## config.mk

```make
export PLATFORM = ihp-sg13g2
export DESIGN_NAME = rtio_time_controller
export DESIGN_NICKNAME = d
export VERILOG_FILES = /design/src/rtl/rtio_time_controller.sv
export SDC_FILE = /design/constraint.sdc
export NUM_CORES = 1
export LEC_CHECK = 0
export BUFFER_PORTS_ARGS = -buffer_cell sg13g2_buf_1
export CORE_UTILIZATION = 55
export CTS_CLUSTER_SIZE = 8
export DETAILED_ROUTE_END_ITERATION = 10
export PLACE_DENSITY = 0.8
export SYNTH_ARGS = -nofsm -noshare
export SYNTH_HDL_FRONTEND = slang
export SYNTH_SLANG_ARGS = --single-unit
```

## constraint.sdc

```tcl
create_clock -name rtio_clk -period 3.2 [get_ports rtio_clk]
set_input_delay 0.16 -clock rtio_clk [delete_from_list [all_inputs] [get_ports rtio_clk]]
set_output_delay 0.16 -clock rtio_clk [all_outputs]
set_load 0.005 [all_outputs]
```

## src/rtl/rtio_time_controller.sv

```systemverilog
// RTIO timebase: the 64-bit counter and the one-cycle auto_start strobe shared by every RTO core.
// A command port loads a start time, arms a start delay, starts/stops the count and clears sticky errors.
module rtio_time_controller #(
  parameter int COUNTER_WIDTH = 64,
  parameter int DELAY_WIDTH   = 32
) (
  input  logic                     rtio_clk,
  input  logic                     rtio_aresetn,
  input  logic                     cmd_valid,
  output logic                     cmd_ready,
  input  logic [1:0]               cmd_op,
  input  logic [COUNTER_WIDTH-1:0] cmd_value,
  output logic [COUNTER_WIDTH-1:0] counter,
  output logic                     auto_start,
  output logic                     running,
  output logic                     armed,
  output logic                     cmd_error,
  output logic                     overflow
);

  typedef enum logic [1:0] {S_IDLE, S_ARMED, S_RUNNING} state_t;

  localparam logic [1:0] OP_LOAD  = 2'd0;
  localparam logic [1:0] OP_START = 2'd1;
  localparam logic [1:0] OP_STOP  = 2'd2;
  localparam logic [1:0] OP_CLEAR = 2'd3;

  state_t                   r_state;
  state_t                   w_next_state;
  logic [COUNTER_WIDTH-1:0] r_counter;
  logic [COUNTER_WIDTH-1:0] r_load_reg;
  logic [DELAY_WIDTH-1:0]   r_delay_cnt;
  logic                     r_auto_start;
  logic                     r_running;
  logic                     r_armed;
  logic                     r_cmd_error;
  logic                     r_overflow;

  logic [COUNTER_WIDTH-1:0] w_counter_nxt;
  logic [COUNTER_WIDTH-1:0] w_load_nxt;
  logic [DELAY_WIDTH-1:0]   w_delay_nxt;
  logic                     w_auto_nxt;
  logic                     w_error_nxt;
  logic                     w_overflow_nxt;
  logic                     w_accept;
  logic                     w_wrap;

  assign cmd_ready  = (r_state != S_ARMED);
  assign w_accept   = cmd_valid & cmd_ready;
  assign w_wrap     = &r_counter;

  assign counter    = r_counter;
  assign auto_start = r_auto_start;
  assign running    = r_running;
  assign armed      = r_armed;
  assign cmd_error  = r_cmd_error;
  assign overflow   = r_overflow;

  always_ff @(posedge rtio_clk or negedge rtio_aresetn) begin
    if (!rtio_aresetn) begin
      r_state <= S_IDLE;
    end else begin
      r_state <= w_next_state;
    end
  end

  always_comb begin
    w_next_state = r_state;
    case (r_state)
      S_IDLE: begin
        if (w_accept && (cmd_op == OP_START)) begin
          w_next_state = S_ARMED;
        end
      end
      S_ARMED: begin
        if (r_delay_cnt == '0) begin
          w_next_state = S_RUNNING;
        end
      end
      S_RUNNING: begin
        if (w_accept && (cmd_op == OP_STOP)) begin
          w_next_state = S_IDLE;
        end
      end
      default: w_next_state = S_IDLE;
    endcase
  end

  // Wrap detection is applied after command handling so a wrap beats a same-edge CLEAR_ERR.
  always_comb begin
    w_counter_nxt  = r_counter;
    w_load_nxt     = r_load_reg;
    w_delay_nxt    = r_delay_cnt;
    w_auto_nxt     = 1'b0;
    w_error_nxt    = r_cmd_error;
    w_overflow_nxt = r_overflow;
    case (r_state)
      S_IDLE: begin
        if (w_accept) begin
          case (cmd_op)
            OP_LOAD: begin
              w_load_nxt    = cmd_value;
              w_counter_nxt = cmd_value;
            end
            OP_START: begin
              w_delay_nxt   = cmd_value[DELAY_WIDTH-1:0];
              w_counter_nxt = r_load_reg;
            end
            OP_CLEAR: begin
              w_error_nxt    = 1'b0;
              w_overflow_nxt = 1'b0;
            end
            default: ;
          endcase
        end
      end
      S_ARMED: begin
        w_counter_nxt = r_load_reg;
        if (r_delay_cnt == '0) begin
          w_auto_nxt = 1'b1;
        end else begin
          w_delay_nxt = r_delay_cnt - DELAY_WIDTH'(1);
        end
      end
      S_RUNNING: begin
        w_counter_nxt = r_counter + COUNTER_WIDTH'(1);
        if (w_accept) begin
          case (cmd_op)
            OP_LOAD, OP_START: w_error_nxt = 1'b1;
            OP_CLEAR: begin
              w_error_nxt    = 1'b0;
              w_overflow_nxt = 1'b0;
            end
            default: ;
          endcase
        end
        if (w_wrap) begin
          w_overflow_nxt = 1'b1;
        end
      end
      default: ;
    endcase
  end

  always_ff @(posedge rtio_clk or negedge rtio_aresetn) begin
    if (!rtio_aresetn) begin
      r_counter    <= '0;
      r_load_reg   <= '0;
      r_delay_cnt  <= '0;
      r_auto_start <= 1'b0;
      r_running    <= 1'b0;
      r_armed      <= 1'b0;
      r_cmd_error  <= 1'b0;
      r_overflow   <= 1'b0;
    end else begin
      r_counter    <= w_counter_nxt;
      r_load_reg   <= w_load_nxt;
      r_delay_cnt  <= w_delay_nxt;
      r_auto_start <= w_auto_nxt;
      r_running    <= (w_next_state == S_RUNNING);
      r_armed      <= (w_next_state == S_ARMED);
      r_cmd_error  <= w_error_nxt;
      r_overflow   <= w_overflow_nxt;
    end
  end

endmodule

```

## Word level (Yosys, flattened, before mapping)

Index checks and enable logic that the tools add are counted.

- Add/sub/neg operators: 2
- Equal/unequal tests: 15
- Bitwise gates (word level): 1
- Reduce and logical (&&, ||, !) cells: 14
- Mux-type cells: 22

Operator list:

| operator | number |
|---|---|
| $pmux 64 s3 | 1 |
| $pmux 64 s2 | 1 |
| $mux 32 | 3 |
| $add 64x1->64 const B | 1 |
| $mux 64 | 1 |
| $pmux 32 s2 | 1 |
| $reduce_and 64->1 | 1 |
| $logic_not 32->1 | 1 |
| $sub 32x1->32 const B | 1 |
| $eq 2x2->1 const B | 4 |
| $mux 1 | 8 |
| $ne 2x2->1 const B | 4 |
| $eq 2x1->1 const B | 3 |
| $mux 2 | 3 |
| $pmux 1 s2 | 3 |
| $pmux 2 s3 | 1 |
| $reduce_and 3->1 | 2 |
| $reduce_and 5->1 | 1 |
| $logic_not 2->1 | 2 |
| $ne 2x1->1 const B | 2 |
| $reduce_and 4->1 | 1 |
| $reduce_bool 2->1 | 2 |
| $ne 3x1->1 const B | 1 |
| $ne 3x2->1 const B | 1 |
| other kinds (4) | 5 |

- Register bits: 167
- Bits of input ports: 69
- Output and inout bits: 70
- Word-level logic and storage cells: 63

## Logic depth before layout (Yosys ltp)

Gate-level depths: netlist of the first run.

- Depth in word-level cells: 6
- Mapped depth: 12
- Mapped depth without buffers: 7

## Worst setup path before layout of the first run

OpenSTA, ideal clock, no wires.

- Path kind: register -> register
- From: register r_delay_cnt[9]
- To: register r_delay_cnt[20]
- Stages on the path, launching flop included: 13
- Buffers on the path: 5
- Data arrival time: 1,385 ps
- Setup slack: 1,676 ps
- Cells stage by stage: dfrbpq_1 -> buf_4 -> or4_1 -> buf_2 -> nor4_2 -> and2_1 -> buf_4 -> a21o_1 -> buf_4 -> inv_2 -> buf_4 -> a21oi_1 -> a221oi_1

- Word-level cells in the longest chain between the ends: 3

RTL lines:

| what | RTL line | RTL |
|---|---|---|
| start: declaration | 32 | `logic [DELAY_WIDTH-1:0] r_delay_cnt;` |
| start signal: assignment | 158 | `r_delay_cnt <= w_delay_nxt;` |
| $sub 32x1->32 or $logic_not 32->1 (tied branches) | 122, 119 |  |
| $mux 32 or $ne 2x2->1 (tied branches) | - |  |
| $pmux 32 s2 or $reduce_and 4->1 (tied branches) | - |  |

Parallel ways exist; a longest one is shown, timed or not. The select of a mux whose other input is x is not followed.
A chain may end at the register's enable or synchronous reset.

==> results_dict.tcl, run 1 <==
set metrics [dict create \
    seqPwrFrac 0.532 \
    path_max_fanout 8 \
    fmax_mhz 462 \
    yosys_warnings 1 \
    synth_ff_type "dfrbpq_1" \
    yosysSeqAreaShare 0.478 \
    place.port_buffers 138 \
    coreArea_mm2 0.0304 \
    crit_type "reg2reg" \
    ant_nets 0 \
    timing.rr.end "counter[50]" \
    fp.dieH_um 210 \
    p_sw_frac 0.259 \
    hp-start "cmd_value[30]" \
    clockBufferDepth 3 \
    cts_tree "built" \
    final_common_cell "buf_1" \
    slew_viol_final 0 \
    finalHoldViolCount 0 \
    power.switching_uw 2070 \
    required_ns 3.43 \
    outcome "complete, but fails checks" \
    comb_power_share 0.193 \
    timing.hold.ws_ns 0.0217 \
    relSlewSlack 0.768 \
    r2r_cells 8 \
    synthesis.area_mm2 0.0169 \
    dpl.hpwl_um 30600 \
    peakVddDrop_v 0.00407 \
    cts.sink_count 165 \
    p_clk_frac 0.274 \
    grt_max_degree 17 \
    fin_skew_ns 0.00890 \
    dieArea_mm2 0.0442 \
    hp-class "in2reg" \
    tightest_slew_ns 0.581 \
    root_buffer "buf_8" \
    synth_nets 1111 \
    cellPowerDensity_mw_per_mm2 399 \
    htree_levels 5 \
    finalSetupTns_ns 0 \
    clk_latency_ns 0.38 \
    synth_cells 1042 \
    antenna_found_initial 0 \
    rsz0062_at_grt "false" \
    drv_cap 0 \
    internal-power_uw 5920 \
    syn_avg_cell_area_um2 16.2 \
    start_util 0.556 \
    fin_crit_ns 2.16 \
    track_usage 0.120 \
    hold_depth 2 \
    area_growth_pct 18.6 \
    cts_repair_resize_count 0 \
    vias_per_cell 7.13 \
    drt_iter0_markers 758 \
    setup_violations 0 \
    reg2reg_from "running" \
    arrival_ns 2.40 \
    drv_fanout 1 \
    vias 9166 \
    cp-end-kind "flop" \
    ios 139 \
    cts_inserted_buffers 49 \
    gp_congestion 0.516 \
    first_pass_iters 4 \
    drcViolationCount 0 \
    drt_wl_total_um 40200 \
    violations "max-fanout violations" \
    crit_path_start_kind "flop" \
    design_area_mm2 0.0200 \
    pre_cts_ws_ns 1.10 \
    layout.nets 1352 \
    hold-path-endpoint "r_load_reg[30]" \
    finalCritPeriodShare 0.676 \
    die_w_um 210 \
    synth_seq_cells 165 \
    grt_pass1_wl_um 62200 \
    final.setup.worst_slack_ns 1.04 \
    dpl_cell_area_mm2 0.0179 \
    synth_cell_type_count 30 \
    grt.overflow.total 0 \
    most-common-layout-cells "buf_1 (252), dfrbpq_1 (165), o21ai_1 (102)" \
    clk_pin_slew_ns 0.03 \
    p_leak_uw 0.785 \
    n_tap_cell 0 \
    r2r_slack_ns 1.04 \
    drive_above_1_share 0.0459 \
    grt_pass1_vias 8928 \
    p_total_uw 7990 \
    floorplan.rows 46 \
    antenna_cells 0 \
    wl_per_cell_um 31.3 \
]
timing repair:
item,in CTS,in global routing
hold buffers,32,3
endpoints found under the hold margin,33,3
setup buffers,0,0
endpoints found under the setup margin,0,0
through the flow:
step | std cells | util
6_report | 1286 | 0.660
5_1_grt | 1286 | 0.660
4_1_cts | 1283 | 0.658
3_5_place_dp | 1197 | 0.590
3_3_place_gp | 1197 | 0.590
2_1_floorplan | 1042 | -
worst max-delay path, stage by stage, from the launching register on:
cell      delay [ns]
dfrbpq_1        0.26
nor2b_1         0.32
o21ai_1         0.35
buf_1           0.22
buf_1           0.18
buf_1           0.16
a221oi_1        0.26
nor2b_1         0.18
a221oi_1        0.09
kinds of logic (layout without fill, tap and decap cells):
group	Yosys count	count (layout)	share of synthesized area
mux	57	57	0.0612
xor+xnor	5	5	0.00429
flops	165	165	0.478
compound gates	326	326	0.209
buf+inv	152	396	0.0652
simple gates	337	337	0.182
layer usage:
layer,routed length [um],vias up,track usage
Metal5,15,-,0
Metal4,2220,2,0.00582
Metal3,17100,391,0.176
Metal2,20900,4343,0.315
Metal1,-,4430,-
cell usage after synthesis (27+ instances only):
master	n	area share
a21o_1	27	0.020
a21oi_1	89	0.048
a221oi_1	80	0.069
a22oi_1	28	0.018
buf_1	71	0.030
dfrbpq_1	165	0.48
inv_1	52	0.017
mux2_1	57	0.061
nand2_1	73	0.031
nand3_1	40	0.021
nor2_1	64	0.027
nor3_1	28	0.015
o21ai_1	102	0.055
layout make-up:
| cell class | instances | area [um2] |
|---|---|---|
| inverters | 54 | 298 |
| clock inverters | 5 | 27.2 |
| multi-input cells | 725 | 7720 |
| fillers | 1448 | 10300 |
| flip-flops and latches | 165 | 8080 |
| repair buffers | 288 | 2410 |
| clock buffers | 49 | 1500 |
worst max path at each step:
| stage | from | end | slack (ns) | cells after the start |
|---|---|---|---|---|
| 6_report | running | counter[50] | 1.04 | 8 |
| 5_1_grt | running | counter[47] | 0.86 | 9 |
| 4_1_cts | running | counter[47] | 1.04 | 9 |
| 3_5_place_dp | running | counter[50] | 1.10 | 8 |
| 3_3_place_gp | counter[21] | counter[43] | 1.21 | 7 |
| 2_1_floorplan | r_delay_cnt[9] | r_delay_cnt[20] | 1.68 | 12 |
power by group through the flow:
stage / clock, uW / sequential [uW] / combinational, uW
finish: 2190 / 4250 / 1550
global route: 2280 / 4320 / 1720
CTS: 2190 / 4240 / 1540
detailed placement: 0 / 4260 / 1490
global placement: 0 / 4230 / 1440
floorplan: 0 / 4080 / 1010
Note: power is estimated with default switching activity, not from simulation.
==> run 2: changes to the inputs <==
==> constraint.sdc (replaced) <==
create_clock -name rtio_clk -period 2.3 [get_ports rtio_clk]
set_input_delay 0.115 -clock rtio_clk [delete_from_list [all_inputs] [get_ports rtio_clk]]
set_output_delay 0.115 -clock rtio_clk [all_outputs]
set_load 0.005 [all_outputs]
==> run 2 against run 1 <==
Compared with the run above:
- the run still ends with max-fanout violations unresolved
- sequential power rose by 39%
- total power rose by 39%
- core utilization rose by 1.8 points
- highest routed layer unchanged
==> results_dict.tcl, run 2 (synthesized netlist as in run 1, its figures left out) <==
set metrics [dict create \
    setup_violations 0 \
    fmax_mhz 468 \
    outcome "complete, but fails checks" \
    drt_wl_total_um 40100 \
    cp-end-kind "flop" \
    grt.overflow.total 0 \
    die_w_um 210 \
    violations "max-fanout violations" \
    p_sw_frac 0.258 \
    first_pass_iters 4 \
    p_clk_frac 0.273 \
    cts_tree "built" \
    fp.dieH_um 210 \
    multiInputGateArea_mm2 0.00772 \
    pre_cts_ws_ns 0.171 \
    post-cts-setup-buffers 0 \
    cts.sink_count 165 \
    path_max_fanout 7 \
    fin_skew_ns 0.00858 \
    comb_power_share 0.197 \
    hp-class "in2reg" \
    peakVddDrop_v 0.0211 \
    cts_repair_resize_count 0 \
    coreArea_mm2 0.0304 \
    p_total_uw 11100 \
    n_tap_cell 0 \
    antenna_cells 0 \
    internal-power_uw 8270 \
    most-common-layout-cells "buf_1 (250), dfrbpq_1 (165), o21ai_1 (102)" \
    final.setup.worst_slack_ns 0.163 \
    finalSetupTns_ns 0 \
    seqPwrFrac 0.531 \
    crit_path_start_kind "flop" \
    p_leak_uw 0.757 \
    required_ns 2.56 \
    finalCritPeriodShare 0.929 \
    dieArea_mm2 0.0442 \
    ios 139 \
    fillers 1436 \
    tightest_slew_ns 0.489 \
    clockBufferDepth 3 \
    grt_pass1_vias 9012 \
    hold_buffers 64 \
    drv_cap 0 \
    drt_iter0_markers 786 \
    start_util 0.556 \
    floorplan.rows 46 \
    antenna_found_initial 0 \
    design_area_mm2 0.0206 \
    grt_max_degree 17 \
    seqCellArea_mm2 0.00808 \
    final_common_cell "buf_1" \
    area_growth_pct 21.9 \
    slew_viol_final 0 \
    root_buffer "buf_8" \
    cellPowerDensity_mw_per_mm2 541 \
    vias_per_cell 6.97 \
    rsz0062_at_grt "false" \
    grt_pass1_wl_um 62500 \
    place.port_buffers 138 \
    relSlewSlack 0.805 \
    vias 9217 \
    track_usage 0.120 \
    fin_crit_ns 2.14 \
    drv_fanout 1 \
    dpl_cell_area_mm2 0.0180 \
    timing.hold.ws_ns 0.0347 \
    clk_pin_slew_ns 0.03 \
    wl_per_cell_um 30.3 \
    cts_inserted_buffers 49 \
    htree_levels 5 \
    power.switching_uw 2870 \
    drcViolationCount 0 \
    clk_latency_ns 0.38 \
    layout.nets 1388 \
    gp_congestion 0.514 \
    dpl.hpwl_um 30700 \
    arrival_ns 2.39 \
    ant_nets 0 \
    crit_type "reg2reg" \
    finalHoldViolCount 0 \
    drive_above_1_share 0.0514 \
]
[run 2: cell count changes in the layout (fill, tap and decap cells not counted), sizes merged]
cell,before,now
buf,302,309
dlygate4sd3,35,64
[run 2: path summary, 6_finish.rpt]
check	startpoint	end	slack [ns]	cells after the start
hold reg to reg	r_load_reg[26]	r_load_reg[26]	0.28	2
max in group asynchronous	rtio_aresetn	counter[17]	1.46	4
hold / removal	cmd_value[0]	r_load_reg[0]	0.03	2
setup reg to reg	counter[6]	counter[62]	0.16	6
setup / recovery	counter[6]	counter[62]	0.16	6
min in group asynchronous	rtio_aresetn	overflow	0.29	2
[run 2: layer usage]
metal / global-route usage / routed length (um) / vias to the layer above
Metal1: - / - / 4530
Metal3: 0.177 / 17200 / 389
Metal4: 0.00472 / 2230 / 4
Metal2: 0.315 / 20600 / 4294
Metal5: 0 / 5 / -
[run 2: worst max-delay path, stage by stage, from the launching register on]
cell and delay [ns]:
dfrbpq_1 0.24, nand4_1 0.33, nor4_1 0.35, nand4_1 0.52
nor2_1 0.30, nand2b_1 0.13, and4_1 0.15
[run 2: power groups by stage]
stage,registers (uW),clock network [uW],logic (uW)
after floorplan,5680,0,1410
after global placement,5880,0,2030
after detailed placement,5920,0,2100
after CTS,5900,3040,2190
after global routing,6000,3180,2450
final,5920,3040,2190
[run 2: layout make-up]
class | instances | area share
clock inverter | 5 | 0.00132
timing repair buffer | 324 | 0.144
sequential | 165 | 0.392
multi-input combinational | 725 | 0.375
inverter | 54 | 0.0144
clock buffer | 49 | 0.0730
[run 2: per-stage QoR]
stage	util	std cells
2_1_floorplan	-	1042
3_3_place_gp	0.593	1204
3_5_place_dp	0.593	1204
4_1_cts	0.678	1322
5_1_grt	0.678	1322
6_report	0.678	1322
